[src/rtl/tx_pulse_sequencer.sv]
// tx_pulse_sequencer: gates DDS samples into BPSK phase-coded pulses that
// repeat every pri_len clocks. Config is shadowed at each pulse start so
// input changes only take effect on the next relatch.
//
// Handshake: no valid/ready pair. din is consumed every cycle; dout and
// tx_active are registered one cycle behind the PULSE state, while
// pulse_start and chip_idx follow the state and lead dout by one cycle.
module tx_pulse_sequencer #(
  parameter int DW     = 14,
  parameter int CODE_W = 16,
  parameter int PRI_W  = 32
) (
  input  logic                 clk,
  input  logic                 rst,
  input  logic                 enable,
  input  logic [CODE_W-1:0]    code,
  input  logic [4:0]           code_len,
  input  logic [15:0]          chip_len,
  input  logic [PRI_W-1:0]     pri_len,
  input  logic signed [DW-1:0] din,
  output logic signed [DW-1:0] dout,
  output logic                 tx_active,
  output logic                 pulse_start,
  output logic [4:0]           chip_idx,
  output logic                 cfg_err,
  output logic [1:0]           state
);

  localparam logic [1:0] S_IDLE   = 2'd0;
  localparam logic [1:0] S_PULSE  = 2'd1;
  localparam logic [1:0] S_LISTEN = 2'd2;

  localparam logic signed [DW-1:0] D_MIN = {1'b1, {(DW-1){1'b0}}};
  localparam logic signed [DW-1:0] D_MAX = {1'b0, {(DW-1){1'b1}}};

  logic [1:0]          state_next;
  logic [CODE_W-1:0]   code_s;
  logic [4:0]          code_len_s;
  logic [15:0]         chip_len_s;
  logic [PRI_W-1:0]    pri_len_s;
  logic [15:0]         chip_cnt;
  logic [PRI_W-1:0]    pri_cnt;

  logic [20:0]         pulse_cycles;
  logic                cfg_legal;
  logic                start_ok;
  logic                start_check;
  logic                load;
  logic                start_fail;
  logic                chip_end;
  logic                last_chip;
  logic                pri_end;
  logic [4:0]          bit_pos;
  logic [CODE_W-1:0]   code_shift;
  logic                code_bit;
  logic signed [DW-1:0] din_neg;
  logic signed [DW-1:0] mod_sample;

  // Config legality on the live inputs plus the start/relatch decision points
  always_comb begin
    pulse_cycles = 21'(code_len) * 21'(chip_len);
    cfg_legal    = (code_len != 5'd0) && (int'(code_len) <= CODE_W) &&
                   (chip_len != 16'd0) && (pri_len > PRI_W'(pulse_cycles));
    chip_end     = (chip_cnt == chip_len_s - 16'd1);
    last_chip    = (chip_idx == code_len_s - 5'd1);
    pri_end      = (pri_cnt == pri_len_s - PRI_W'(1));
    start_check  = (state == S_IDLE) || ((state == S_LISTEN) && pri_end);
    start_ok     = enable && cfg_legal;
    load         = start_check && start_ok;
    start_fail   = start_check && enable && !cfg_legal;
  end

  // Code bit selection (MSB-first) and saturating BPSK modulation
  always_comb begin
    bit_pos    = code_len_s - 5'd1 - chip_idx;
    code_shift = code_s >> bit_pos;
    code_bit   = code_shift[0];
    din_neg    = (din == D_MIN) ? D_MAX : -din;
    mod_sample = code_bit ? din : din_neg;
  end

  // State register
  always_ff @(posedge clk) begin
    if (rst) state <= S_IDLE;
    else     state <= state_next;
  end

  // Next-state logic
  always_comb begin
    state_next = state;
    case (state)
      S_IDLE:   if (load) state_next = S_PULSE;
      S_PULSE:  if (chip_end && last_chip) state_next = S_LISTEN;
      S_LISTEN: if (pri_end) state_next = load ? S_PULSE : S_IDLE;
      default:  state_next = S_IDLE;
    endcase
  end

  // Unregistered FSM output: strobe on the first PULSE cycle of each PRI
  always_comb begin
    pulse_start = (state == S_PULSE) && (pri_cnt == '0);
  end

  // Shadow config and chip/PRI counters
  always_ff @(posedge clk) begin
    if (rst) begin
      code_s     <= '0;
      code_len_s <= '0;
      chip_len_s <= '0;
      pri_len_s  <= '0;
      chip_cnt   <= '0;
      chip_idx   <= '0;
      pri_cnt    <= '0;
    end else if (load) begin
      code_s     <= code;
      code_len_s <= code_len;
      chip_len_s <= chip_len;
      pri_len_s  <= pri_len;
      chip_cnt   <= '0;
      chip_idx   <= '0;
      pri_cnt    <= '0;
    end else begin
      case (state)
        S_PULSE: begin
          pri_cnt <= pri_cnt + PRI_W'(1);
          if (chip_end) begin
            chip_cnt <= '0;
            chip_idx <= last_chip ? 5'd0 : chip_idx + 5'd1;
          end else begin
            chip_cnt <= chip_cnt + 16'd1;
          end
        end
        S_LISTEN: pri_cnt <= pri_end ? '0 : pri_cnt + PRI_W'(1);
        default: begin
          chip_cnt <= '0;
          chip_idx <= '0;
          pri_cnt  <= '0;
        end
      endcase
    end
  end

  // Registered sample path and sticky config error
  always_ff @(posedge clk) begin
    if (rst) begin
      dout      <= '0;
      tx_active <= 1'b0;
      cfg_err   <= 1'b0;
    end else begin
      dout      <= (state == S_PULSE) ? mod_sample : '0;
      tx_active <= (state == S_PULSE);
      if (start_fail)  cfg_err <= 1'b1;
      else if (load)   cfg_err <= 1'b0;
    end
  end

endmodule

[config.mk]
export PLATFORM = asap7
export DESIGN_NAME = tx_pulse_sequencer
export DESIGN_NICKNAME = d
export VERILOG_FILES = /design/src/rtl/tx_pulse_sequencer.sv
export SDC_FILE = /design/constraint.sdc
export NUM_CORES = 1
export LEC_CHECK = 0
export ABC_AREA = 0
export BUFFER_PORTS_ARGS = -buffer_cell BUFx4_ASAP7_75t_R
export CAP_MARGIN = 20
export CORE_MARGIN = 3
export CORE_UTILIZATION = 61
export CORNER = WC
export CTS_CLUSTER_DIAMETER = 30
export DETAILED_ROUTE_END_ITERATION = 10
export HOLD_SLACK_MARGIN = 2.0
export PLACE_DENSITY_LB_ADDON = 0.08
export SLEW_MARGIN = 0
export SYNTH_ARGS = -nofsm -noshare
export SYNTH_HDL_FRONTEND = slang
export SYNTH_SLANG_ARGS = --single-unit
[constraint.sdc]
# times in ps, capacitances in fF
create_clock -name clk -period 1480 [get_ports clk]
set_input_delay 74 -clock clk [delete_from_list [all_inputs] [get_ports clk]]
set_output_delay 74 -clock clk [all_outputs]
set_load 0.5 [all_outputs]
==> metrics.md, run 1 <==
| Metric | Value |
|---|---|
| Cell taking the most area after synthesis | `DFFHQNx1` |
| Synthesized flop and latch total | `140` |
| CP endpoint kind | `flop` |
| Chip Height | `between 20 and 25 um` |
| Die ar. | `496.7 sq um` |
| Status | `complete, no violations` |
| Crit-path max FO | `28` |
| First-pass GRT wire length | `5.365 mm` |
| Post-DR vias/cell | `around 7.4` |
| CTS clk-pin slew, worst paths | `around 25 ps` |
| Crit-path leading delay family | `adder cells` |
| Final nets | `1,584` |
| Clk root buf | `BUFx4` |
| Min cycle time layout | `1221 ps` |
| Crit-path max cell delay | `203 ps` |
| Clock network latency to the later pin of the worst-skew pair | `approximately 130 ps` |
| Final Hold Fails | `0` |
| Antenna cells | `0` |
| Post-synth top flop | `DFFHQNx1` |
| Fin. max-slew vios | `0` |
| RSZ-0062 raised after global routing | `false` |
| Post-synth cell types | `37` |
| Synthesized area per cell | `approximately 0.12 sq um` |
| Setup Skew | `10.13 ps` |
| Pwr/cell area | `2003 nW/um^2` |
| Slowest cell on the critical path | `FAx1` |
| DRT iter0 DRCs | `approximately 270` |
| Max Freq | `between 800 and 900 MHz` |
| CTS Buf Count | `17` |
| Peak VDD IR | `1147 uV` |
| Row cnt | `between 50 and 60` |
| Global route total overflow | `0` |
| Slew HR | `0.1714` |
| # DRC | `0` |
| Number of buffers and inverters on the critical path | `4` |
| Syn Nets | `1,443` |
| Max cap viols | `0` |
| Post-CTS resize count | `0` |
| Effective utilization at floorplan | `0.6249` |
| Post-CTS Setup Inserts | `0` |
| CTS tree | `built` |
| WS Path Type | `input pin to flop` |
| CTS Hold Bufs | `slightly above 60` |
| Worst setup SP type | `input pin` |
| Post-synth top cells | `INVx1 (203), DFFHQNx1 (140), AND2x2 (130)` |
| Core Box Area | `between 200 and 300 sq um` |
| Final Power | `368.3 uW` |
| Async set-reset flop share out of synthesis | `0` |
| Clk sinks | `140` |
| Worst min path class | `input pin to flop` |
| IO buf count | `109` |
| Hold slack | `11.96 ps` |
| Placer Congestion | `0.5664` |
| Global Route Usage Sum | `0.08038` |
| Setup TNS | `0 ps` |
| Clk buf depth | `2` |
| Post-DP HPWL | `2.692 mm` |
| Vias in the first global route | `roughly 11,000` |
| Synth Warn # | `1` |
| Leakage | `between 2 and 2.5 uW` |
| Fraction of layout cells with a size suffix above 1 | `0.4318` |
| Drt first pass iters | `4` |
| CP arrival | `between 1000 and 1500 ps` |
| Mapped cell area | `161.8 sq um` |
| WP data required | `between 1500 and 2000 ps` |
| Gate Count Post-Synth | `1,313` |
| Seq/Total Area, Yosys | `0.2523` |
| H-tree Lvls | `4` |
| Final Cycle Share | `0.8250` |
| Most frequent cell after synthesis | `INVx1` |
| Worst-margin pin slew | `265.2 ps` |
| Post-synth top area share | `0.2523` |
| DR vias | `roughly 12,000` |
| Area growth from synthesis to final layout | `13.63%` |
| Io pins | `between 100 and 150` |
| Die Wd | `roughly 22 um` |
| Routed wire length | `around 3.4 mm` |
| Cells taking the most area after synthesis | `DFFHQNx1 (25%), XNOR2x2 (9.7%), AND2x2 (7.0%), AO22x1 (6.0%), XOR2x2 (5.9%)` |
| Routed len/inst | `2.147 um` |
| Setup violations, final | `0` |
| Largest net degree at the start of global routing | `53` |
| ANT nets after route | `0` |
| Worst path cell trace | `BUFx2 -> BUFx4 -> AND2x2 -> XNOR2x2 -> XNOR2x2 -> FAx1 -> INVx1 -> FAx1 -> FAx1 -> OAI21x1 -> AO211x2 -> AND2x2 -> OA21x2 -> OR4x1 -> AND2x2 -> XOR2x2 -> AND4x1 -> AO211x2 -> AO22x2 -> BUFx3 -> AO22x1` |
path summary, 6_finish.rpt:
| check | end | from | slack (ps) | cells after the start |
|---|---|---|---|---|
| hold reg to reg | code_s[5] | code_s[5] | 100 | 2 |
| hold / removal | chip_len_s[1] | chip_len[1] | 12 | 2 |
| setup / recovery | pri_len_s[12] | chip_len[2] | 259 | 21 |
| setup reg to reg | state[0] | pri_len_s[0] | 453 | 13 |
placed cells by master (no fill, tap or decap), types with 20 or more instances in the layout:
cell,netlist,routed
OR3x1,48,48
NOR2x1,22,22
AND4x1,44,44
NAND2x1,41,41
XNOR2x2,98,98
DFFHQNx1,140,140
AO21x1,49,49
OA21x2,53,53
MAJx2,22,22
OAI21x1,32,32
FAx1,44,44
AND3x1,55,55
AND2x2,130,130
INVx1,203,203
OA211x2,20,20
XOR2x2,60,60
OR2x2,24,24
AO22x1,74,73
BUFx2,57,70
BUFx4,0,110
metrics by stage:
| stage | instance area, sq um | instances | utilization | setup slack (ps) |
|---|---|---|---|---|
| after detailed placement | 172.7 | 1488 | 0.6668 | 154.1 |
| after floorplan | 161.8 | 1313 | - | 234.2 |
| after global routing | 183.8 | 1584 | 0.7100 | 211.4 |
| after global placement | 172.7 | 1488 | 0.6668 | 160.6 |
| after CTS | 183.6 | 1581 | 0.7092 | 274.9 |
| final | 183.8 | 1584 | 0.7100 | 259.1 |
power by group:
group | internal (uW) | leakage [uW] | total [uW] | switching [uW]
Combinational | 95.0 | 1.81 | 173 | 76.3
Clock | 57.4 | 0.119 | 96.6 | 39.1
Sequential | 94.5 | 0.362 | 98.6 | 3.73
Total | 247 | 2.29 | 368 | 119
metal layers:
layer  vias to the layer above  routed length [um]  global-route usage
M6                           2                   0                   0
M4                         116                 309             0.02485
M7                           -                   1           0.0004498
M1                        4631                   -                   -
M2                        6371                1244              0.1718
M5                           4                 181             0.03011
M3                         580                1664              0.1626
sequential cells by signal (all words and copies together), names as in the netlist:
name / count
pri_cnt: 32
pri_len_s: 32
chip_cnt: 16
chip_len_s: 16
code_s: 16
dout: 14
chip_idx: 5
code_len_s: 5
state: 2
cfg_err: 1
tx_active: 1
cell type report:
class	count	area [sq um]
multi-input cells	912	107.9
fillers	1348	75.09
flip-flops and latches	140	40.82
repair buffers	180	16.39
inverters	203	8.879
clock buffers	21	4.753
well taps	118	3.441
clock inverters	10	1.691
kinds of logic after synthesis:
kind of cell	Yosys count	synth area share
xor gates and xnor gates	159	0.1577
and+or+nand+nor	409	0.2335
DFF	140	0.2523
AOI/OAI and AO/OA	278	0.2020
adders and majority gates	66	0.07335
buffers and inverters	261	0.08110
No activity file was read; power rests on OpenSTA's default activity.
==> inputs of run 2 (changes only) <==
--- a/config.mk
+++ b/config.mk
@@ -5,11 +5,11 @@
 export SDC_FILE = /design/constraint.sdc
 export NUM_CORES = 1
 export LEC_CHECK = 0
-export ABC_AREA = 0
+export ABC_AREA = 1
 export BUFFER_PORTS_ARGS = -buffer_cell BUFx4_ASAP7_75t_R
 export CAP_MARGIN = 20
 export CORE_MARGIN = 3
-export CORE_UTILIZATION = 61
+export CORE_UTILIZATION = 56
 export CORNER = WC
 export CTS_CLUSTER_DIAMETER = 30
 export DETAILED_ROUTE_END_ITERATION = 10
==> constraint.sdc (replaced) <==
# times in ps, capacitances in fF
create_clock -name clk -period 1080 [get_ports clk]
set_input_delay 54 -clock clk [delete_from_list [all_inputs] [get_ports clk]]
set_output_delay 54 -clock clk [all_outputs]
set_load 0.5 [all_outputs]
==> run 2 against run 1 <==
  * Hold slack worse by 3.2 ps
  * Area after synthesis grew 25%
  * Final cell count increased by 33%
  * Global-route usage shrank 0.43 points
  * Clock power grew 36%
  * Routed wire length increased by 16%
  * Sequential power increased by 51%
  * Sequential share of layout area shrank 5.2 points
  * Total power is 82% higher
  * Worst setup slack got worse by 240 ps
  * Critical endpoint is now pri_len_s[10]
  * Largest cell class unchanged
==> metrics.md, run 2 <==
| Metric | Value |
|---|---|
| Status | `complete, no violations` |
| Cells taking the most area after synthesis | `DFFHQNx1 (20%), XOR2x2 (10%), OAI21x1 (8.7%), AND2x2 (8.2%), NOR2x1 (6.7%)` |
| CP arrival | `~1200 ps` |
| Most common cell after layout, fill and taps aside | `INVx1` |
| Post-DR vias/cell | `6.476` |
| Hold EP | `pri_len_s[15]` |
| Worst setup SP type | `input pin` |
| CP endpoint kind | `flop` |
| Slew HR | `0.2463` |
| Largest net degree at the start of global routing | `52` |
| # DRC | `0` |
| DR vias | `around 14,000` |
| Effective utilization at floorplan | `0.5726` |
| Core Box Area | `roughly 350 sq um` |
| WP data required | `1175 ps` |
| Worst Reg2Reg Path Length in Cells | `18` |
| Die Wd | `approximately 25 um` |
| CP most frequent cell | `INVx1` |
| Final Power | `670.1 uW` |
| Global route total overflow | `0` |
| Clk sinks | `140` |
| Peak VDD IR | `1234 uV` |
| Slowest cell on the critical path | `FAx1` |
| Xor/xnor cell area share of the yosys netlist | `0.1151` |
| RSZ-0062 raised after global routing | `true` |
| Pre-CTS setup slack | `-136.4 ps` |
| Final Cycle Share | `0.9780` |
| Seq/Total Area, Yosys | `0.2019` |
| Final nets | `2,088` |
| Critical hold path startpoint | `pri_len[15]` |
| Most frequent cell after synthesis | `INVx1` |
| Mapped cell area | `202.2 sq um` |
| Largest regs | `pri_cnt (32), pri_len_s (32)` |
| Area growth from synthesis to final layout | `18.43%` |
| Worst min path class | `input pin to flop` |
| Max cap viols | `0` |
| Cells after DPL | `just under 2,000` |
| R2R Path End | `pri_cnt[10]` |
| Post-synth cell types | `39` |
| Most frequent cells in the layout | `INVx1 (248), BUFx2 (198), AND2x2 (172)` |
| Synthesized area per cell | `0.1225 sq um` |
| Setup ws final | `23.74 ps` |
| H-tree Lvls | `4` |
| Fraction of layout cells with a size suffix above 1 | `0.4340` |
| Io pins | `110` |
| Drt first pass iters | `4` |
| Crit-path max cell delay | `between 90 and 100 ps` |
| Antenna cells | `0` |
| Placer Congestion | `0.5736` |
| Row cnt | `69` |
| Pwr/cell area | `2799 nW/um^2` |
| Async set-reset flop share out of synthesis | `0` |
| Min cycle time layout | `1056 ps` |
| WS Path Type | `input pin to flop` |
| Simple-Gate Fraction of Synth Area | `0.3662` |
| Die ar. | `625.0 sq um` |
| Max Freq | `946.7 MHz` |
| Setup Skew | `13.73 ps` |
| Post-synthesis adder-cell area fraction | `0.04897` |
| Syn Nets | `between 1,500 and 2,000` |
| Final Hold Fails | `0` |
| Global Route Usage Sum | `0.07603` |
| Crit-path max FO | `6` |
| Cell taking the most area after synthesis | `DFFHQNx1` |
| DRT iter0 DRCs | `196` |
| Main combinational cell family by area after synthesis | `simple AND/OR/NAND/NOR gates` |
| Routed wire length | `approximately 4 mm` |
| Fin. max-slew vios | `0` |
| Post-synth top flop | `DFFHQNx1` |
| ANT nets after route | `0` |
| Setup violations, final | `0` |
| Gate Count Post-Synth | `1,651` |
| Count of non-filler cells in the finished layout | `2,108` |
| Reg-to-reg setup timing slack | `95 ps` |
| Compound-Gate Fraction of Synth Area | `0.1725` |
| Synth Warn # | `1` |
| Chip Height | `around 25 um` |
| First-pass GRT wire length | `between 6 and 7 mm` |
| Leakage | `2.935 uW` |
| CTS tree | `built` |
| Worst reg2reg path startpoint | `pri_len_s[0]` |
| CTS Buf Count | `17` |
| Routed len/inst | `~1.9 um` |
| Synthesized flop and latch total | `140` |
| Worst-margin pin slew | `~240 ps` |
| Clock network latency to the later pin of the worst-skew pair | `131 ps` |
| Post-synth top area share | `0.2019` |
| IO buf count | `around 110` |
| Post-DP HPWL | `3.144 mm` |
| Vias in the first global route | `13,126` |
| Clk root buf | `BUFx4` |
| Clk buf depth | `2` |
| Hold path depth | `4` |
| CTS clk-pin slew, worst paths | `24 ps` |
| Post-synth top cells | `INVx1 (249), AND2x2 (190), NOR2x1 (154)` |
## run 2: cell count changes after synthesis, sizes merged, moves of 32 or more
cell | before | now
AO22 | 74 | 0
NAND3 | 2 | 40
AOI21 | 13 | 50
XOR2 | 60 | 131
OR3 | 48 | 16
INV | 203 | 252
NAND2 | 41 | 122
NOR3 | 4 | 51
XNOR2 | 99 | 14
AND4 | 44 | 10
OAI21 | 32 | 151
AND2 | 130 | 190
NOR2 | 22 | 202
## run 2: worst max-delay path: cells and delay by family
kind	cells	cell delay, ps
AND/OR/NAND/NOR	11	331
buffers and inverters	10	281
adder cells (fa/ha/maj)	4	231
XOR/XNOR	3	146
AO/OA/AOI/OAI	4	102
## run 2: cell families after synthesis
logic type               count (synthesis)
AO/OA/AOI/OAI                          312
XOR/XNOR                               145
adder cells (fa/ha/maj)                 51
buffers and inverters                  318
flip-flops                             140
AND/OR/NAND/NOR                        685
## run 2: cell type report
type / count / area (sq um)
Inverter: 252 / 11.12
Sequential cell: 140 / 40.82
Clock buffer: 21 / 4.797
Fill cell: 1915 / 113.7
Clock inverter: 10 / 1.079
Timing Repair Buffer: 354 / 34.28
Tap cell: 138 / 4.024
Multi-Input combinational cell: 1193 / 143.3
## run 2: how the worst max path moves through the flow
| stage | start | end | slack, ps | depth (start not counted) |
|---|---|---|---|---|
| 4_1_cts | code_len[3] | pri_cnt[29] | 3 | 31 |
| 2_1_floorplan | code_len[2] | chip_cnt[0] | -93 | 30 |
| 3_5_place_dp | chip_len[1] | pri_len_s[9] | -136 | 32 |
| 6_report | chip_len[1] | pri_len_s[10] | 24 | 32 |
| 3_3_place_gp | chip_len[1] | chip_cnt[0] | -123 | 29 |
| 5_1_grt | code_len[4] | pri_len_s[0] | -18 | 32 |
## run 2: routing by layer
metal  GRT usage  up-vias  wire length (um)
M4       0.01991      123               236
M7             0        -                 0
M3        0.1652      392              2094
M6             0        2                 0
M1             -     5679                 -
M5       0.02337        4               184
M2        0.1577     7451              1444
## run 2: per-stage QoR
step / TNS, ps / util / hold slack [ps] / cell area, sq um
2_1_floorplan: -9861 / - / 45.32 / 203.2
3_3_place_gp: -13892 / 0.6197 / 78.93 / 218.8
3_5_place_dp: -15501 / 0.6197 / 81.55 / 218.8
4_1_cts: 0 / 0.6571 / 2.006 / 232.0
5_1_grt: -644.1 / 0.6781 / 1.595 / 239.4
6_report: 0 / 0.6781 / 8.793 / 239.4
## run 2: what timing repair did
| item | in CTS | in global routing |
|---|---|---|
| setup buffers | 0 | 5 |
| resized for setup | 4 | 76 |
| hold buffers | 99 | 20 |
| pin swaps | 2 | 37 |
| hold endpoints to repair | 65 | 20 |
| cloned | 0 | 10 |
| endpoints found under the setup margin | 48 | 124 |
## run 2: where the power goes
part           switching (uW)  total (uW)  leakage (uW)  internal [uW]
sequential               10.5         149         0.367            138
combinational             200         390          2.45            187
clock                    53.0         131         0.115           78.0
==> inputs of run 3 (changes only) <==
--- a/config.mk
+++ b/config.mk
@@ -8,8 +8,10 @@
 export ABC_AREA = 1
 export BUFFER_PORTS_ARGS = -buffer_cell BUFx4_ASAP7_75t_R
 export CAP_MARGIN = 20
+export CELL_PAD_IN_SITES_DETAIL_PLACEMENT = 0
+export CELL_PAD_IN_SITES_GLOBAL_PLACEMENT = 1
 export CORE_MARGIN = 3
-export CORE_UTILIZATION = 56
+export CORE_UTILIZATION = 44
 export CORNER = WC
 export CTS_CLUSTER_DIAMETER = 30
 export DETAILED_ROUTE_END_ITERATION = 10
==> run 3 against run 2 <==
  * Maximum frequency shrank 1.4%
  * First-iteration DRC count shrank 1.5%
  * Worst setup slack lost 15 ps
  * Critical endpoint is now code_s[13]
  * Largest cell class unchanged
==> metrics.md, run 3 (synthesis results as in run 2) <==
| Metric | Value |
|---|---|
| Status | `complete, no violations` |
| Routed wire length | `about 4.2 mm` |
| Min cycle time layout | `approximately 1100 ps` |
| Die Wd | `roughly 27 um` |
| RSZ-0062 raised after global routing | `true` |
| Final Power | `~730 uW` |
| DRT iter0 DRCs | `193` |
| Hold slack | `8.466 ps` |
| CP most frequent cell | `NOR2x1` |
| Leakage | `3.044 uW` |
| Slew HR | `0.1534` |
| Fraction of layout cells with a size suffix above 1 | `0.4324` |
| Clk root buf | `BUFx8` |
| Row cnt | `78` |
| Routed len/inst | `1.982 um` |
| Global Route Usage Sum | `0.06654` |
| Wl on M2 | `approximately 1.7 mm` |
| Io pins | `110` |
| Most common cell after layout, fill and taps aside | `INVx1` |
| P_int | `about 450 uW` |
| Setup violations, final | `0` |
| Placer Congestion | `around 0.55` |
| Largest net degree at the start of global routing | `52` |
| Vias in the first global route | `13,315` |
| Finished Cell Area | `243.9 sq um` |
| H-tree Lvls | `4` |
| # DRC | `0` |
| WP data required | `between 1000 and 1500 ps` |
| DR vias | `between 10,000 and 15,000` |
| Worst-margin pin slew | `270.9 ps` |
| Effective utilization at floorplan | `0.4489` |
| CP endpoint kind | `flop` |
| CP arrival | `1157 ps` |
| Crit-path max cell delay | `118 ps` |
| Slowest cell on the critical path | `FAx1` |
| ANT nets after route | `0` |
| IO buf count | `between 100 and 150` |
| Flop pwr share | `0.206` |
| Max Freq | `approximately 930 MHz` |
| Setup Skew | `10.20 ps` |
| Final Hold Fails | `0` |
| Final Cycle Share | `0.9922` |
| Setup ws final | `8.411 ps` |
| Most frequent cells in the layout | `INVx1 (248), BUFx2 (162), AND2x2 (158)` |
| M3 wire length | `a little over 2 mm` |
| Switching share of total power | `0.3790` |
| Crit-path max FO | `8` |
| Peak VDD IR | `1441 uV` |
| Largest regs | `pri_cnt (32), pri_len_s (32)` |
| Antenna cells | `0` |
| Worst min path class | `input pin to flop` |
| CTS clk-pin slew, worst paths | `about 20 ps` |
| WS Path Type | `input pin to flop` |
| Drt first pass iters | `2` |
| Clock network latency to the later pin of the worst-skew pair | `~120 ps` |
| Post-DR vias/cell | `between 6 and 7` |
| Final nets | `just over 2,000` |
| CTS tree | `built` |
| Comb pwr share | `0.550` |
| Clk buf depth | `2` |
| Psw | `~270 uW` |
| Clk network pwr share | `0.243` |
| Pre-CTS setup slack | `-150.6 ps` |
| Post-DP HPWL | `approximately 3.3 mm` |
| Core Box Area | `450.3 sq um` |
| Area growth from synthesis to final layout | `20.65%` |
| Die ar. | `about 750 sq um` |
| Fin. max-slew vios | `0` |
| Reg-to-reg setup timing slack | `between 80 and 90 ps` |
| CTS Buf Count | `17` |
| First-pass GRT wire length | `roughly 6.6 mm` |
| Max cap viols | `0` |
| Chip Height | `27.44 um` |
| Detail Route M4 WL | `205 um` |
| Pwr/cell area | `around 3000 nW/um^2` |
| DP Area | `220.1 sq um` |
| Worst setup SP type | `input pin` |
| Global route total overflow | `0` |
| Clk sinks | `140` |
[run 3: timing repair]
| item | CTS | global route |
|---|---|---|
| hold endpoints to repair | 63 | 2 |
| pin swaps | 27 | 55 |
| endpoints found under the setup margin | 116 | 124 |
| cloned | 6 | 7 |
| setup buffers | 12 | 6 |
| gates resized for setup | 59 | 87 |
| hold buffers | 65 | 2 |
[run 3: cell type report]
cell class                 count  area [sq um]
fill                        2460         206.4
inverter                     252         11.12
tap                          156         4.549
sequential                   140         40.82
clock buffer                  26         7.305
multi-input combinational   1193         145.4
timing repair buffer         328         34.03
clock inverter                 6        0.6853
[run 3: power by group through the flow]
stage                     Sequential, uW  Clock [uW]  Combinational [uW]
final                                150         176                 399
after global routing                 150         183                 422
after CTS                            150         178                 390
after detailed placement             153           0                 373
after global placement               153           0                 371
after floorplan                      150           0                 317
[run 3: stage by stage]
step | TNS [ps] | utilization | cells
after floorplan | -9861 | - | 1651
after global placement | -15102 | 0.4888 | 1974
after detailed placement | -16478 | 0.4888 | 1974
after CTS | -33.56 | 0.5271 | 2088
after global routing | -5070 | 0.5417 | 2101
final | 0 | 0.5417 | 2101
[run 3: path summary, 6_finish.rpt]
path         cells after the start    endpoint          from
max                             32  code_s[13]   code_len[3]
min                              4   code_s[1]       code[1]
max reg2reg                     18  pri_cnt[5]  pri_len_s[1]
min reg2reg                      1     cfg_err       cfg_err
[run 3: worst max-delay path: cells and delay by family]
family / cells / cell delay [ps]
and+or+nand+nor: 17 / 454
adders and majority gates: 3 / 243
xor gates and xnor gates: 1 / 75
AOI/OAI and AO/OA: 2 / 46
buffers and inverters: 9 / 275
[run 3: metal layers]
layer / GRT usage / vias up
M4: 0.01982 / 120
M1: - / 5623
M2: 0.1417 / 7382
M6: 0 / 2
M3: 0.1365 / 334
M5: 0.02454 / 2
M7: 0 / -
